File: config.mk
export PLATFORM = asap7
export DESIGN_NAME = pwm_capture_flat
export DESIGN_NICKNAME = d
export VERILOG_FILES = /design/src/rtl/pwm_capture_if.sv /design/src/rtl/pwm_capture.sv /design/src/flat_wrapper.sv
export SDC_FILE = /design/constraint.sdc
export NUM_CORES = 1
export LEC_CHECK = 0
export ABC_AREA = 1
export BUFFER_PORTS_ARGS = -buffer_cell BUFx2_ASAP7_75t_R
export CORE_ASPECT_RATIO = 1.2
export CORE_UTILIZATION = 30
export CORNER = BC
export DETAILED_ROUTE_END_ITERATION = 10
export MAX_ROUTING_LAYER = M5
export PLACE_DENSITY = 0.59
export SYNTH_ARGS = -nofsm -noshare
export SYNTH_HDL_FRONTEND = slang
export SYNTH_SLANG_ARGS = --single-unit
File: constraint.sdc
# times in ps, capacitances in fF
create_clock -name clk -period 230 [get_ports clk]
set_input_delay 69 -clock clk [delete_from_list [all_inputs] [get_ports clk]]
set_output_delay 69 -clock clk [all_outputs]
set_load 0.5 [all_outputs]
File: src/rtl/pwm_capture_if.sv
// pwm_capture_if: PWM input pin and measurement results of pwm_capture.
// master = capture block (produces measurements), slave = consumer/driver of pwm_in.
`default_nettype none

interface pwm_capture_if #(
  parameter int WIDTH = 16
);
  logic             pwm_in;
  logic [WIDTH-1:0] high_cnt;
  logic [WIDTH-1:0] period_cnt;
  logic             meas_valid;
  logic             timeout;
  logic [3:0]       duty;
  logic             duty_valid;

  modport master (
    input  pwm_in,
    output high_cnt, period_cnt, meas_valid, timeout, duty, duty_valid
  );

  modport slave (
    output pwm_in,
    input  high_cnt, period_cnt, meas_valid, timeout, duty, duty_valid
  );
endinterface

`default_nettype wire

File: src/rtl/pwm_capture.sv
// pwm_capture: measures high time and period of an asynchronous PWM input.
// Optional 4-bit duty divider enabled by macro PWM_CAPTURE_DUTY_EN.
`default_nettype none

module pwm_capture #(
  parameter int WIDTH = 16
) (
  input  logic          clk,
  input  logic          reset,
  pwm_capture_if.master cap
);
  localparam logic [WIDTH-1:0] CNT_MAX = '1;

  typedef enum logic [1:0] {
    IDLE = 2'd0,
    HIGH = 2'd1,
    LOW  = 2'd2
  } state_t;

  state_t           state_q;
  logic             s1_q, s2_q, s3_q;
  logic             rise, fall;
  logic [WIDTH-1:0] cnt_q, cnt_d;
  logic [WIDTH-1:0] hcnt_q, high_cnt_q, period_cnt_q;
  logic             meas_valid_q, timeout_q;

  always_ff @(posedge clk or negedge reset) begin
    if (!reset) begin
      s1_q <= 1'b0;
      s2_q <= 1'b0;
      s3_q <= 1'b0;
    end else begin
      s1_q <= cap.pwm_in;
      s2_q <= s1_q;
      s3_q <= s2_q;
    end
  end

  assign rise = s2_q & ~s3_q;
  assign fall = ~s2_q & s3_q;

  always_comb begin
    cnt_d = cnt_q;
    if (rise)
      cnt_d = WIDTH'(1);
    else if (cnt_q != CNT_MAX)
      cnt_d = cnt_q + WIDTH'(1);
  end

  // A qualifying edge takes priority over the timeout when both land on the same cycle.
  always_ff @(posedge clk or negedge reset) begin
    if (!reset) begin
      state_q      <= IDLE;
      cnt_q        <= '0;
      hcnt_q       <= '0;
      high_cnt_q   <= '0;
      period_cnt_q <= '0;
      meas_valid_q <= 1'b0;
      timeout_q    <= 1'b0;
    end else begin
      cnt_q        <= cnt_d;
      meas_valid_q <= 1'b0;
      case (state_q)
        IDLE: begin
          if (rise) begin
            state_q   <= HIGH;
            timeout_q <= 1'b0;
          end
        end
        HIGH: begin
          if (fall) begin
            hcnt_q  <= cnt_q;
            state_q <= LOW;
          end else if (cnt_q == CNT_MAX) begin
            timeout_q <= 1'b1;
            state_q   <= IDLE;
          end
        end
        LOW: begin
          if (rise) begin
            period_cnt_q <= cnt_q;
            high_cnt_q   <= hcnt_q;
            meas_valid_q <= 1'b1;
            state_q      <= HIGH;
          end else if (cnt_q == CNT_MAX) begin
            timeout_q <= 1'b1;
            state_q   <= IDLE;
          end
        end
        default: state_q <= IDLE;
      endcase
    end
  end

  assign cap.high_cnt   = high_cnt_q;
  assign cap.period_cnt = period_cnt_q;
  assign cap.meas_valid = meas_valid_q;
  assign cap.timeout    = timeout_q;

`ifdef PWM_CAPTURE_DUTY_EN
  logic             div_busy_q;
  logic [1:0]       div_step_q;
  logic [WIDTH-1:0] div_rem_q, div_den_q;
  logic [3:0]       div_quo_q, duty_q;
  logic             duty_valid_q;
  logic [WIDTH-1:0] rem_src, den_src, rem_d;
  logic [WIDTH:0]   shift, diff;
  logic [3:0]       quo_src, quo_d;
  logic             ge;

  // high_cnt < period_cnt, so the partial remainder always fits WIDTH bits.
  always_comb begin
    rem_src = meas_valid_q ? high_cnt_q   : div_rem_q;
    den_src = meas_valid_q ? period_cnt_q : div_den_q;
    quo_src = meas_valid_q ? 4'd0         : div_quo_q;
    shift   = {rem_src, 1'b0};
    diff    = shift - {1'b0, den_src};
    ge      = (shift >= {1'b0, den_src});
    rem_d   = ge ? WIDTH'(diff) : WIDTH'(shift);
    quo_d   = {quo_src[2:0], ge};
  end

  always_ff @(posedge clk or negedge reset) begin
    if (!reset) begin
      div_busy_q   <= 1'b0;
      div_step_q   <= 2'd0;
      div_rem_q    <= '0;
      div_den_q    <= '0;
      div_quo_q    <= 4'd0;
      duty_q       <= 4'd0;
      duty_valid_q <= 1'b0;
    end else begin
      duty_valid_q <= 1'b0;
      if (meas_valid_q) begin
        div_busy_q <= 1'b1;
        div_step_q <= 2'd1;
        div_rem_q  <= rem_d;
        div_quo_q  <= quo_d;
        div_den_q  <= period_cnt_q;
      end else if (div_busy_q) begin
        div_rem_q <= rem_d;
        div_quo_q <= quo_d;
        if (div_step_q == 2'd3) begin
          div_busy_q   <= 1'b0;
          duty_q       <= quo_d;
          duty_valid_q <= 1'b1;
        end else begin
          div_step_q <= div_step_q + 2'd1;
        end
      end
    end
  end

  assign cap.duty       = duty_q;
  assign cap.duty_valid = duty_valid_q;
`else
  assign cap.duty       = 4'd0;
  assign cap.duty_valid = 1'b0;
`endif

endmodule

`default_nettype wire

File: src/flat_wrapper.sv
// flat-port wrapper written by rule: the top's interface ports become plain ports
module pwm_capture_flat 
#(
  parameter int WIDTH = 16
)
  (clk, reset, cap_pwm_in, cap_high_cnt, cap_period_cnt, cap_meas_valid, cap_timeout, cap_duty, cap_duty_valid);
  pwm_capture_if #(.WIDTH(WIDTH)) cap_i ();
  input  logic clk;
  input  logic reset;
  input wire logic [$bits(cap_i.pwm_in)-1:0] cap_pwm_in;
  output wire logic [$bits(cap_i.high_cnt)-1:0] cap_high_cnt;
  output wire logic [$bits(cap_i.period_cnt)-1:0] cap_period_cnt;
  output wire logic [$bits(cap_i.meas_valid)-1:0] cap_meas_valid;
  output wire logic [$bits(cap_i.timeout)-1:0] cap_timeout;
  output wire logic [$bits(cap_i.duty)-1:0] cap_duty;
  output wire logic [$bits(cap_i.duty_valid)-1:0] cap_duty_valid;
  assign cap_i.pwm_in = cap_pwm_in;
  assign cap_high_cnt = cap_i.high_cnt;
  assign cap_period_cnt = cap_i.period_cnt;
  assign cap_meas_valid = cap_i.meas_valid;
  assign cap_timeout = cap_i.timeout;
  assign cap_duty = cap_i.duty;
  assign cap_duty_valid = cap_i.duty_valid;
  pwm_capture #(.WIDTH(WIDTH)) u_core (.clk(clk), .reset(reset), .cap(cap_i));
endmodule
# Word-level counts from Yosys, hierarchy flattened
# Cells that the tools add are included.
# Widths: inputs -> output; s select.
# totals
regBits,71
out_inout_bits,39
# classes
n_eq_ne,7
bitwise_logic,4
n_addsub,1
n_reduce_logical,6
muxes,14
# op_table
op,count
$mux 16,2
$add 16x1->16 const B,1
$eq 16x16->1 const B,1
$ne 16x16->1 const B,1
$mux 2,4
$mux 1,6
$pmux 2 s3,1
$ne 2x2->1 const B,2
$reduce_and 2->1,2
$reduce_and 4->1,1
$pmux 1 s3,1
$reduce_bool 3->1,1
$and 1x1->1,2
$eq 2x1->1 const B,1
$eq 2x2->1 const B,1
$logic_not 2->1,1
$ne 2x1->1 const B,1
$not 1->1,2
$reduce_bool 2->1,1

# Logic depth before layout (Yosys ltp)
# Gate-level depths: netlist of the first run.
# logic_depth
word_depth,4
ltp_mapped,7

# Worst setup path before layout of the first run
# Ideal clock, no wire load.
# synth_timing
path_type,register to register
startpoint,register u_core.cnt_q[0]
endpoint,register u_core.cnt_q[11]
setup_time_ps,15.3
path_stages_with_launch,7
arrival_time_ps,158.2
synth_period_minus_slack_ps,173.5
setup_slack_ps,56.5
path_cell_list,DFFASRHQNx1 -> NOR2x2 -> NAND2x1 -> NOR2x1 -> NAND2x1 -> XOR2x2 -> AOI21x1
# synth_via
elab_chain_cells,3
# synth_lines
element,line_no,text
from (decl),pwm_capture.sv:23,"logic [WIDTH-1:0] cnt_q, cnt_d;"
from (signal assigned),pwm_capture.sv:61,cnt_q <= cnt_d;
$add 16x1->16,pwm_capture.sv:47,cnt_d = cnt_q + WIDTH'(1);
$mux 16,pwm_capture.sv:46,else if (cnt_q != CNT_MAX)
$mux 16,pwm_capture.sv:44,if (rise)
# Several ways; a longest one is shown, not always the timed one. The select of a mux whose other input is x is not followed.
# A chain may end at the register's enable or synchronous reset.

# Worst setup path in the final report of the first run
# Same ends and word-level chain as after synthesis.

==> results.ini, run 1 <==
[sta]
hold_viol=0
finalCritPeriodShare_pct=82.2
fmax_mhz=5290
fin_skew_ps=2.72
worst_slew_pin_slew_ps=70.8
worst_slack_ps=40.9
max-slew-margin-rel_pct=77.9
tns_ps=0
slew_violations=0
setup_viol=0
rsz0062_at_grt=no
fin_crit_ps=189

[setup_path]
crit_start=u_core.cnt_q[0]
cpPeakStageDelay_ps=59
crit_type=flop to flop
worstPathCellList=NOR2x2 -> NAND2x1 -> NOR2x1 -> NAND2x1 -> XOR2x2 -> AOI21x1
cpMostUsedCell=NAND2x1
crit_buf_inv=0
cp_slowest_cell=DFFASRHQNx1
worstPathArrival_ps=221
cp_max_fo=5
path_delay_family=simple AND/OR/NAND/NOR gates
required_ps=262
start_kind=flop
rr_startpoint=u_core.cnt_q[0]
cp-end-kind=flop

[job]
drv_cap=0

[clocking]
cts_buffer_depth=2
cts_resized=0
clk_pin_slew_ps=17
hold_buffers=0
tritoncts=done
tritoncts_num_sinks=71
numCtsBuffers=9
clk_latency_ps=47
cts_setup_buffers=0
clk_root_buffer_cell=BUFx4
htree_levels=3

[cells_and_area]
fin_cells=551
area_delta_synth_final_pct=21.4
multi_input_area_sq_um=17.9
nNetsFinal=447
diodes=0
fillCellCount=812
drive_gt1_share_pct=21.8
seqCellArea_sq_um=26.9

[synthesis]
yosysWarningCount=1
yosys_most_used_dff=DFFASRHQNx1
postSynthCellCount=332
avgSynthCellArea_sq_um=0.147
syn-cell-area_sq_um=48.9
synth.ff_latch_count=71
synthArstFlopShare_pct=100
ys_types=27
ys_seq_area_share_pct=55.0

[floorplanning]
num_rows=51
die_h_microns=16.0
dieArea_sq_um=218
start_util_pct=30.6
die_x_microns=13.7
core_region_area_sq_um=160
io_pins=42

[route]
vias=2917
vias_per_cell=5.29
postRouteAntennaNets=0
drtIter0Drc=56
dr.pass1.iters=3
drt_wl_total_microns=820
wl_per_cell_microns=1.49
drc_errors=0

[placement]
portBuffers=36
place_ws_ps=45.4
gp_congestion=0.565
placedCellCount=535
hpwl_microns=609

[power]
powerDensity_nw_per_um2=17600
peakVddDrop_v=0.00427
total_leakage_power_nw=26.1

[grt]
track_usage_pct=6.45
grt_max_degree=31
grt_pass1_vias=2849
grt_pass1_wl_mm=1.36
overflow=0

[min_path]
worstHoldStart=cap_pwm_in
hold_path_class=input pin to flop

[run_status]
status=finished, final reports clean

==> sequential cells by signal, summed over array words and instances, names as in the netlist <==
signal / cells
u_core.s2_q: 1
u_core.cap.period_cnt: 16
u_core.s3_q: 1
u_core.cap.timeout: 1
u_core.hcnt_q: 16
u_core.cnt_q: 16
u_core.cap.meas_valid: 1
u_core.cap.high_cnt: 16
u_core.s1_q: 1
u_core.state_q: 2
==> final cells by class <==
class | count | area share, %
flip-flops and latches | 71 | 45.3
well taps | 102 | 5.01
multi-input cells | 182 | 30.1
clock inverters | 3 | 0.417
clock buffers | 13 | 3.02
repair buffers | 44 | 6.09
tie cells | 76 | 5.60
inverters | 60 | 4.52
==> cell families after synthesis <==
logic type	share of synthesized area (%)
buffers and inverters	8.46
AND/OR/NAND/NOR	19.8
other	0.179
AO/OA/AOI/OAI	13.6
XOR/XNOR	2.95
flip-flops	55.0
==> synthesized netlist by cell type, types with 3 or more instances <==
cell         number  share of area [%]
INVx1            57                5.1
NAND2x1          12                2.1
BUFx2            12                1.8
OAI21x1           4               0.95
NOR2x1           65                 12
AO21x1           51                9.1
XOR2x2            9                2.9
BUFx4f            3               0.71
NAND2x2           3               0.89
AND2x2            7                1.3
DFFASRHQNx1      71                 55
AO21x2            7                1.5
AOI21x1           7                1.7
NOR2x2            6                1.8
AND3x1            4               0.71
==> final timing paths <==
check                      cells past startpoint  slack, ps                      to
setup / recovery                               6         41        u_core.cnt_q[11]
hold / removal                                 1         20             u_core.s1_q
setup reg to reg                               6         41        u_core.cnt_q[11]
hold reg to reg                                1         32             u_core.s2_q
max in group asynchronous                      2        145        u_core.cnt_q[11]
min in group asynchronous                      1         29  u_core.cap.high_cnt[2]
==> metal layers <==
metal  vias to the layer above  routed length, microns  track usage, %
M3                         118                     398            9.46
M5                           0                      38            2.76
M7                           -                       0               -
M1                        1150                       -               -
M2                        1615                     327            10.8
M6                           0                       0               -
M4                          34                      55            1.45
==> layout by cell type (no fill, tap or decap), types with 3 or more instances in the layout <==
cell / count
DFFASRHQNx1: 71
TIEHIx1: 71
NOR2x1: 65
INVx1: 57
AO21x1: 51
BUFx2: 36
NAND2x1: 11
XOR2x2: 9
BUFx4: 9
AO21x2: 7
AND2x2: 7
AOI21x1: 7
NOR2x2: 6
TIELOx1: 5
BUFx6f: 5
AND3x1: 4
NAND2x2: 4
OAI21x1: 4
BUFx12: 3
BUFx3: 3
==> power breakdown <==
part / leakage [nW] / total, mW / switching, mW / internal, mW
clock network: 1.70 / 0.377 / 0.170 / 0.208
registers: 7.31 / 0.439 / 0.0511 / 0.388
logic: 17.1 / 0.231 / 0.117 / 0.114
total: 26.1 / 1.05 / 0.338 / 0.710
==> worst reg2reg max path, stage by stage (launching register included) <==
cell	delay, ps
DFFASRHQNx1	59
NOR2x2	22
NAND2x1	21
NOR2x1	23
NAND2x1	18
XOR2x2	24
AOI21x1	8
==> metrics by stage <==
stage | total power [mW] | hold WS, ps | util, % | instance area, sq um
final | 1.05 | 19.7 | 37.2 | 59.4
after global routing | 1.09 | 16.1 | 37.2 | 59.4
after CTS | 1.06 | 18.1 | 37.2 | 59.4
after detailed placement | 0.681 | 31.8 | 35.9 | 57.4
after global placement | 0.678 | 32.0 | 35.9 | 57.4
after floorplan | 0.620 | 30.8 | - | 52.2
(Power assumes the default switching activity.)
==> run 2, diff against run 1 <==
Settings changed: PLACE_DENSITY 0.59 to 0.61.
Clock period 230 ps to 160 ps, I/O delays scaled along.
==> results.ini, run 2 (synthesized netlist as in run 1, its figures left out) <==
[run_status]
status=finished, violations left
violations=negative setup slack

[sta]
worst_slack_ps=-5.87  ; -46.7 ps
finalCritPeriodShare_pct=104  ; +21 points
rsz0062_at_grt=yes
fin_crit_ps=166  ; -23.3 ps
max-slew-margin-rel_pct=75.1  ; -2.8 points
fin_skew_ps=3.53  ; +0.812 ps
setup_viol=13  ; +13
slew_violations=0  ; unchanged
fmax_mhz=6030  ; +14%
hold_viol=0  ; unchanged
worst_slew_pin_slew_ps=79.8  ; +9.01 ps

[route]
drt_wl_total_microns=873  ; +6.5%
vias=3174  ; +8.8%
dr.pass1.iters=3  ; unchanged
vias_per_cell=5.12  ; -3.3%
drtIter0Drc=76  ; +36%
wl_per_cell_microns=1.41  ; -5.4%
postRouteAntennaNets=0  ; unchanged
drc_errors=0  ; unchanged

[placement]
portBuffers=36  ; unchanged
gp_congestion=0.558  ; -1.1%
hpwl_microns=632  ; +3.8%
place_area_sq_um=60.8  ; +5.9%
place_ws_ps=-4.15  ; -49.6 ps

[setup_path]
cp-end-kind=flop
rr_startpoint=u_core.cnt_q[6]
worstPathArrival_ps=199  ; -22 ps
cp_max_fo=7  ; +2
reg2reg_to=u_core.cnt_q[9]
crit_type=flop to flop
start_kind=flop
reg2reg_depth=7  ; +1
required_ps=193  ; -69 ps
reg2reg_slack_ps=-6  ; -47 ps

[power]
power.share.switching_pct=30.4  ; -1.8 points
p_seq_share_pct=37.8  ; -4.1 points
p_switching_mw=0.498  ; +47%
p_total_mw=1.64  ; +56%
peakVddDrop_v=0.00505  ; +18%
total_leakage_power_nw=35.9  ; +37%
clockPowerShare_pct=32.9  ; -3.1 points
powerDensity_nw_per_um2=24600  ; +40%
p_comb_share_pct=29.3  ; +7.2 points
p_int_mw=1.14  ; +60%

[clocking]
clk_pin_slew_ps=17  ; about the same
htree_levels=3  ; unchanged
tritoncts=done
cts_buffer_depth=2  ; unchanged
numCtsBuffers=9  ; unchanged
clk_latency_ps=47  ; about the same
clk_root_buffer_cell=BUFx4
tritoncts_num_sinks=71  ; unchanged

[floorplanning]
core_region_area_sq_um=160  ; unchanged
start_util_pct=30.6  ; unchanged
io_pins=42  ; unchanged
die_h_microns=16.0  ; unchanged
dieArea_sq_um=218  ; unchanged
die_x_microns=13.7  ; unchanged
num_rows=51  ; unchanged

[grt]
grt_pass1_wl_mm=1.41  ; +3.8%
grt_max_degree=48  ; +55%
overflow=0  ; unchanged
track_usage_pct=6.62  ; +0.16 points
grt_pass1_vias=3053  ; +7.2%

[job]
drv_cap=0  ; unchanged

[cells_and_area]
drive_gt1_share_pct=33.0  ; +11 points
layout_common_cells=BUFx3 (97), DFFASRHQNx1 (71), TIEHIx1 (71), NOR2x1 (63), INVx1 (56)
diodes=0  ; unchanged
area_delta_synth_final_pct=35.7
nNetsFinal=516  ; +15%
stdcell_area_sq_um=66.4  ; +12%
final_common_cell=BUFx3

[min_path]
whs_path_depth=2  ; +1
hold_path_class=input pin to flop
hold_end=u_core.s1_q
worstHoldStart=cap_pwm_in

==> run 2: area by class of cell <==
type                       instances  area (sq um)
multi-input combinational        183          18.3
clock inverter                     1        0.0729
tap                              102          2.97
clock buffer                      15          1.98
inverter                          60          2.70
timing repair buffer             112          10.2
tie                               76          3.32
fill                             808          93.4
sequential                        71          26.9
==> run 2: layer usage <==
layer	up-vias	global-route usage [%]	routed length [microns]
M1	1289	-	-
M2	1730	11.4	344
M3	119	9.99	444
M4	36	1.66	55
M5	0	1.94	28
M6	0	-	0
M7	-	-	0
==> run 2: worst max-delay path, cell delays in order, from the launching register on <==
cell,delay [ps]
DFFASRHQNx1,53
NOR2x1,15
NAND2x1,16
NOR2x2,14
NAND2x2,19
BUFx3,18
AOI21x1,7
NOR2x1,8
==> run 2: power by group through the flow <==
stage	clock network (mW)	logic, mW	registers (mW)
after floorplan	0	0.259	0.637
after global placement	0	0.409	0.631
after detailed placement	0	0.412	0.632
after CTS	0.547	0.444	0.619
after global routing	0.566	0.504	0.623
final	0.538	0.480	0.619
==> run 2: stage by stage <==
step | util, % | hold WS [ps] | setup TNS (ps) | instances
2_1_floorplan | - | 30.8 | -83.9 | 406
3_3_place_gp | 38.0 | 31.3 | -13.1 | 573
4_1_cts | 40.2 | 10.2 | -32.2 | 602
3_5_place_dp | 38.0 | 31.5 | -29.7 | 573
5_1_grt | 41.6 | 8.44 | -250 | 620
6_report | 41.6 | 10.8 | -38.9 | 620
==> run 2: worst max path at each step <==
stage / start / endpoint / slack (ps) / depth (start not counted)
2_1_floorplan: u_core.cnt_q[0] / u_core.cnt_q[1] / -10 / 6
3_3_place_gp: u_core.cnt_q[3] / u_core.state_q[1] / -2 / 6
3_5_place_dp: u_core.cnt_q[3] / u_core.state_q[1] / -4 / 6
4_1_cts: u_core.cap.timeout / cap_timeout / -8 / 2
5_1_grt: u_core.cnt_q[6] / u_core.cnt_q[9] / -12 / 7
6_report: u_core.cnt_q[6] / u_core.cnt_q[9] / -6 / 7
==> run 2: what timing repair did <==
item | 4_1_cts | 5_1_grt
endpoints found under the hold margin | 1 | 0
pin swaps | 12 | 5
resized for setup | 17 | 30
endpoints found under the setup margin | 43 | 71
setup buffers | 11 | 14
cloned | 1 | 4
hold buffers | 1 | 0
==> run 3, diff against run 2 <==
Settings changed: SETUP_SLACK_MARGIN from default to 50.0.
==> results.ini, run 3 (synthesized netlist as in run 1, its figures left out) <==
[clocking]
clk_latency_ps=47  ; about the same
cts_buffer_depth=2  ; unchanged
clk_pin_slew_ps=16  ; about the same
tritoncts_num_sinks=71  ; unchanged
numCtsBuffers=9  ; unchanged
tritoncts=done
clk_root_buffer_cell=BUFx4
htree_levels=3  ; unchanged

[placement]
gp_congestion=0.552  ; -1.1%
hpwl_microns=655  ; +3.7%
placedCellCount=572  ; -0.17%
portBuffers=36  ; unchanged

[floorplanning]
die_h_microns=16.0  ; unchanged
core_region_area_sq_um=160  ; unchanged
die_x_microns=13.7  ; unchanged
io_pins=42  ; unchanged
num_rows=51  ; unchanged
start_util_pct=30.6  ; unchanged
dieArea_sq_um=218  ; unchanged

[route]
vias=3373  ; +6.3%
drt_wl_total_microns=940  ; +7.7%
drtIter0Drc=106  ; +39%
dr.pass1.iters=4  ; +1
postRouteAntennaNets=0  ; unchanged
vias_per_cell=5.21  ; +1.7%
drc_errors=0  ; unchanged
wl_per_cell_microns=1.45  ; +3.0%

[setup_path]
cp_slowest_cell=DFFASRHQNx1
worstPathCellList=INVx3 -> AND3x4 -> NAND2x2 -> BUFx6f -> BUFx16f -> NOR2x2 -> AO21x1
crit_buf_inv=3  ; +2
reg2reg_to=u_core.cap.high_cnt[5]
start_kind=flop
cpPeakStageDelay_ps=46  ; -7 ps
crit_start=u_core.s2_q
cp-end-kind=flop
reg2reg_slack_ps=-9  ; -3 ps
rr_startpoint=u_core.s2_q
required_ps=193  ; about the same
path_delay_family=buffers and inverters
worstPathArrival_ps=202  ; +4 ps
cp_max_fo=6  ; -1
crit_type=flop to flop
reg2reg_depth=7  ; unchanged

[sta]
setup_viol=46  ; +33
finalCritPeriodShare_pct=106  ; +1.9 points
hold_ws_ps=4.02  ; -6.79 ps
max-slew-margin-rel_pct=85.3  ; +10 points
rsz0062_at_grt=yes
fin_crit_ps=169  ; +3.08 ps
tns_ps=-134  ; -94.6 ps
worst_slack_ps=-8.95  ; -3.08 ps
fin_skew_ps=2.90  ; -0.628 ps
worst_slew_pin_slew_ps=46.9  ; -32.9 ps
slew_violations=0  ; unchanged
hold_viol=0  ; unchanged
fmax_mhz=5920  ; -1.8%

[cells_and_area]
final_common_cell=BUFx3
multi_input_area_sq_um=20.4  ; +11%
fillCellCount=802  ; -0.74%
drive_gt1_share_pct=43.6  ; +11 points
fin_cells=648  ; +4.5%
final_util_pct=46.0  ; +4.5 points
layout_common_cells=BUFx3 (109), DFFASRHQNx1 (71), TIEHIx1 (71), INVx1 (53), AO21x1 (51)
seqCellArea_sq_um=26.9  ; unchanged
diodes=0  ; unchanged
area_delta_synth_final_pct=50.4
nNetsFinal=545  ; +5.6%

[run_status]
violations=negative setup slack
status=finished, violations left

[power]
p_total_mw=1.73  ; +5.5%
powerDensity_nw_per_um2=23400  ; -4.8%
peakVddDrop_v=0.00634  ; +26%
total_leakage_power_nw=46.7  ; +30%

[job]
drv_cap=0  ; unchanged

[min_path]
hold_path_class=input pin to asynchronous set/reset pin

[grt]
grt_max_degree=26  ; -46%
overflow=0  ; unchanged
track_usage_pct=7.15  ; +0.54 points
grt_pass1_wl_mm=1.51  ; +7.1%
grt_pass1_vias=3235  ; +6.0%

[run 3: cell types whose count changed in the layout (fill, tap and decap cells not counted), moves of 2 or more]
cell     previous run  this run
BUFx2               7         3
BUFx4f              2         0
BUFx16f             0         2
BUFx6f              7        23
BUFx12f             0         4
NOR2x1             63        30
NOR2x2              8        41
NAND3x2             0         2
NAND3x1             2         0
INVx1              56        53
BUFx3              97       109
[run 3: power by group]
group,total (mW),internal [mW],switching [mW]
combinational,0.555,0.322,0.233
sequential,0.634,0.559,0.0758
clock,0.537,0.305,0.232
[run 3: what timing repair did]
action | in CTS | in global routing
endpoints found under the setup margin | 102 | 102
setup buffers | 38 | 14
pin swaps | 27 | 8
endpoints found under the hold margin | 1 | 0
resized for setup | 77 | 17
cloned | 7 | 1
hold buffers | 1 | 0
[run 3: per-stage QoR]
stage / setup slack (ps) / cell area [sq um]
finish: -8.95 / 73.6
global route: -13.5 / 73.6
global placement: -4.47 / 62.0
CTS: -4.71 / 71.3
floorplan: -10.2 / 53.9
detailed placement: -6.86 / 62.0
[run 3: cell type report]
type | instances | share of cell area (%)
inverters | 60 | 3.76
multi-input cells | 182 | 27.7
well taps | 102 | 4.04
flip-flops and latches | 71 | 36.6
tie cells | 76 | 4.52
clock buffers | 14 | 2.59
clock inverters | 1 | 0.119
repair buffers | 142 | 20.7
[run 3: worst max-delay path by stage]
stage               cells past startpoint                endpoint  slack [ps]
floorplan                               6         u_core.cnt_q[1]         -10
global placement                        6       u_core.state_q[0]          -4
detailed placement                      6       u_core.state_q[1]          -7
CTS                                     7         u_core.cnt_q[9]          -5
global route                            7  u_core.cap.high_cnt[5]         -14
finish                                  7  u_core.cap.high_cnt[5]          -9
[run 3: per-layer routing]
metal | global-route usage (%) | vias up | wire [microns]
M6 | - | 0 | 0
M4 | 1.32 | 33 | 56
M1 | - | 1343 | -
M7 | - | - | 0
M5 | 1.98 | 0 | 29
M3 | 11.0 | 135 | 486
M2 | 12.6 | 1862 | 369
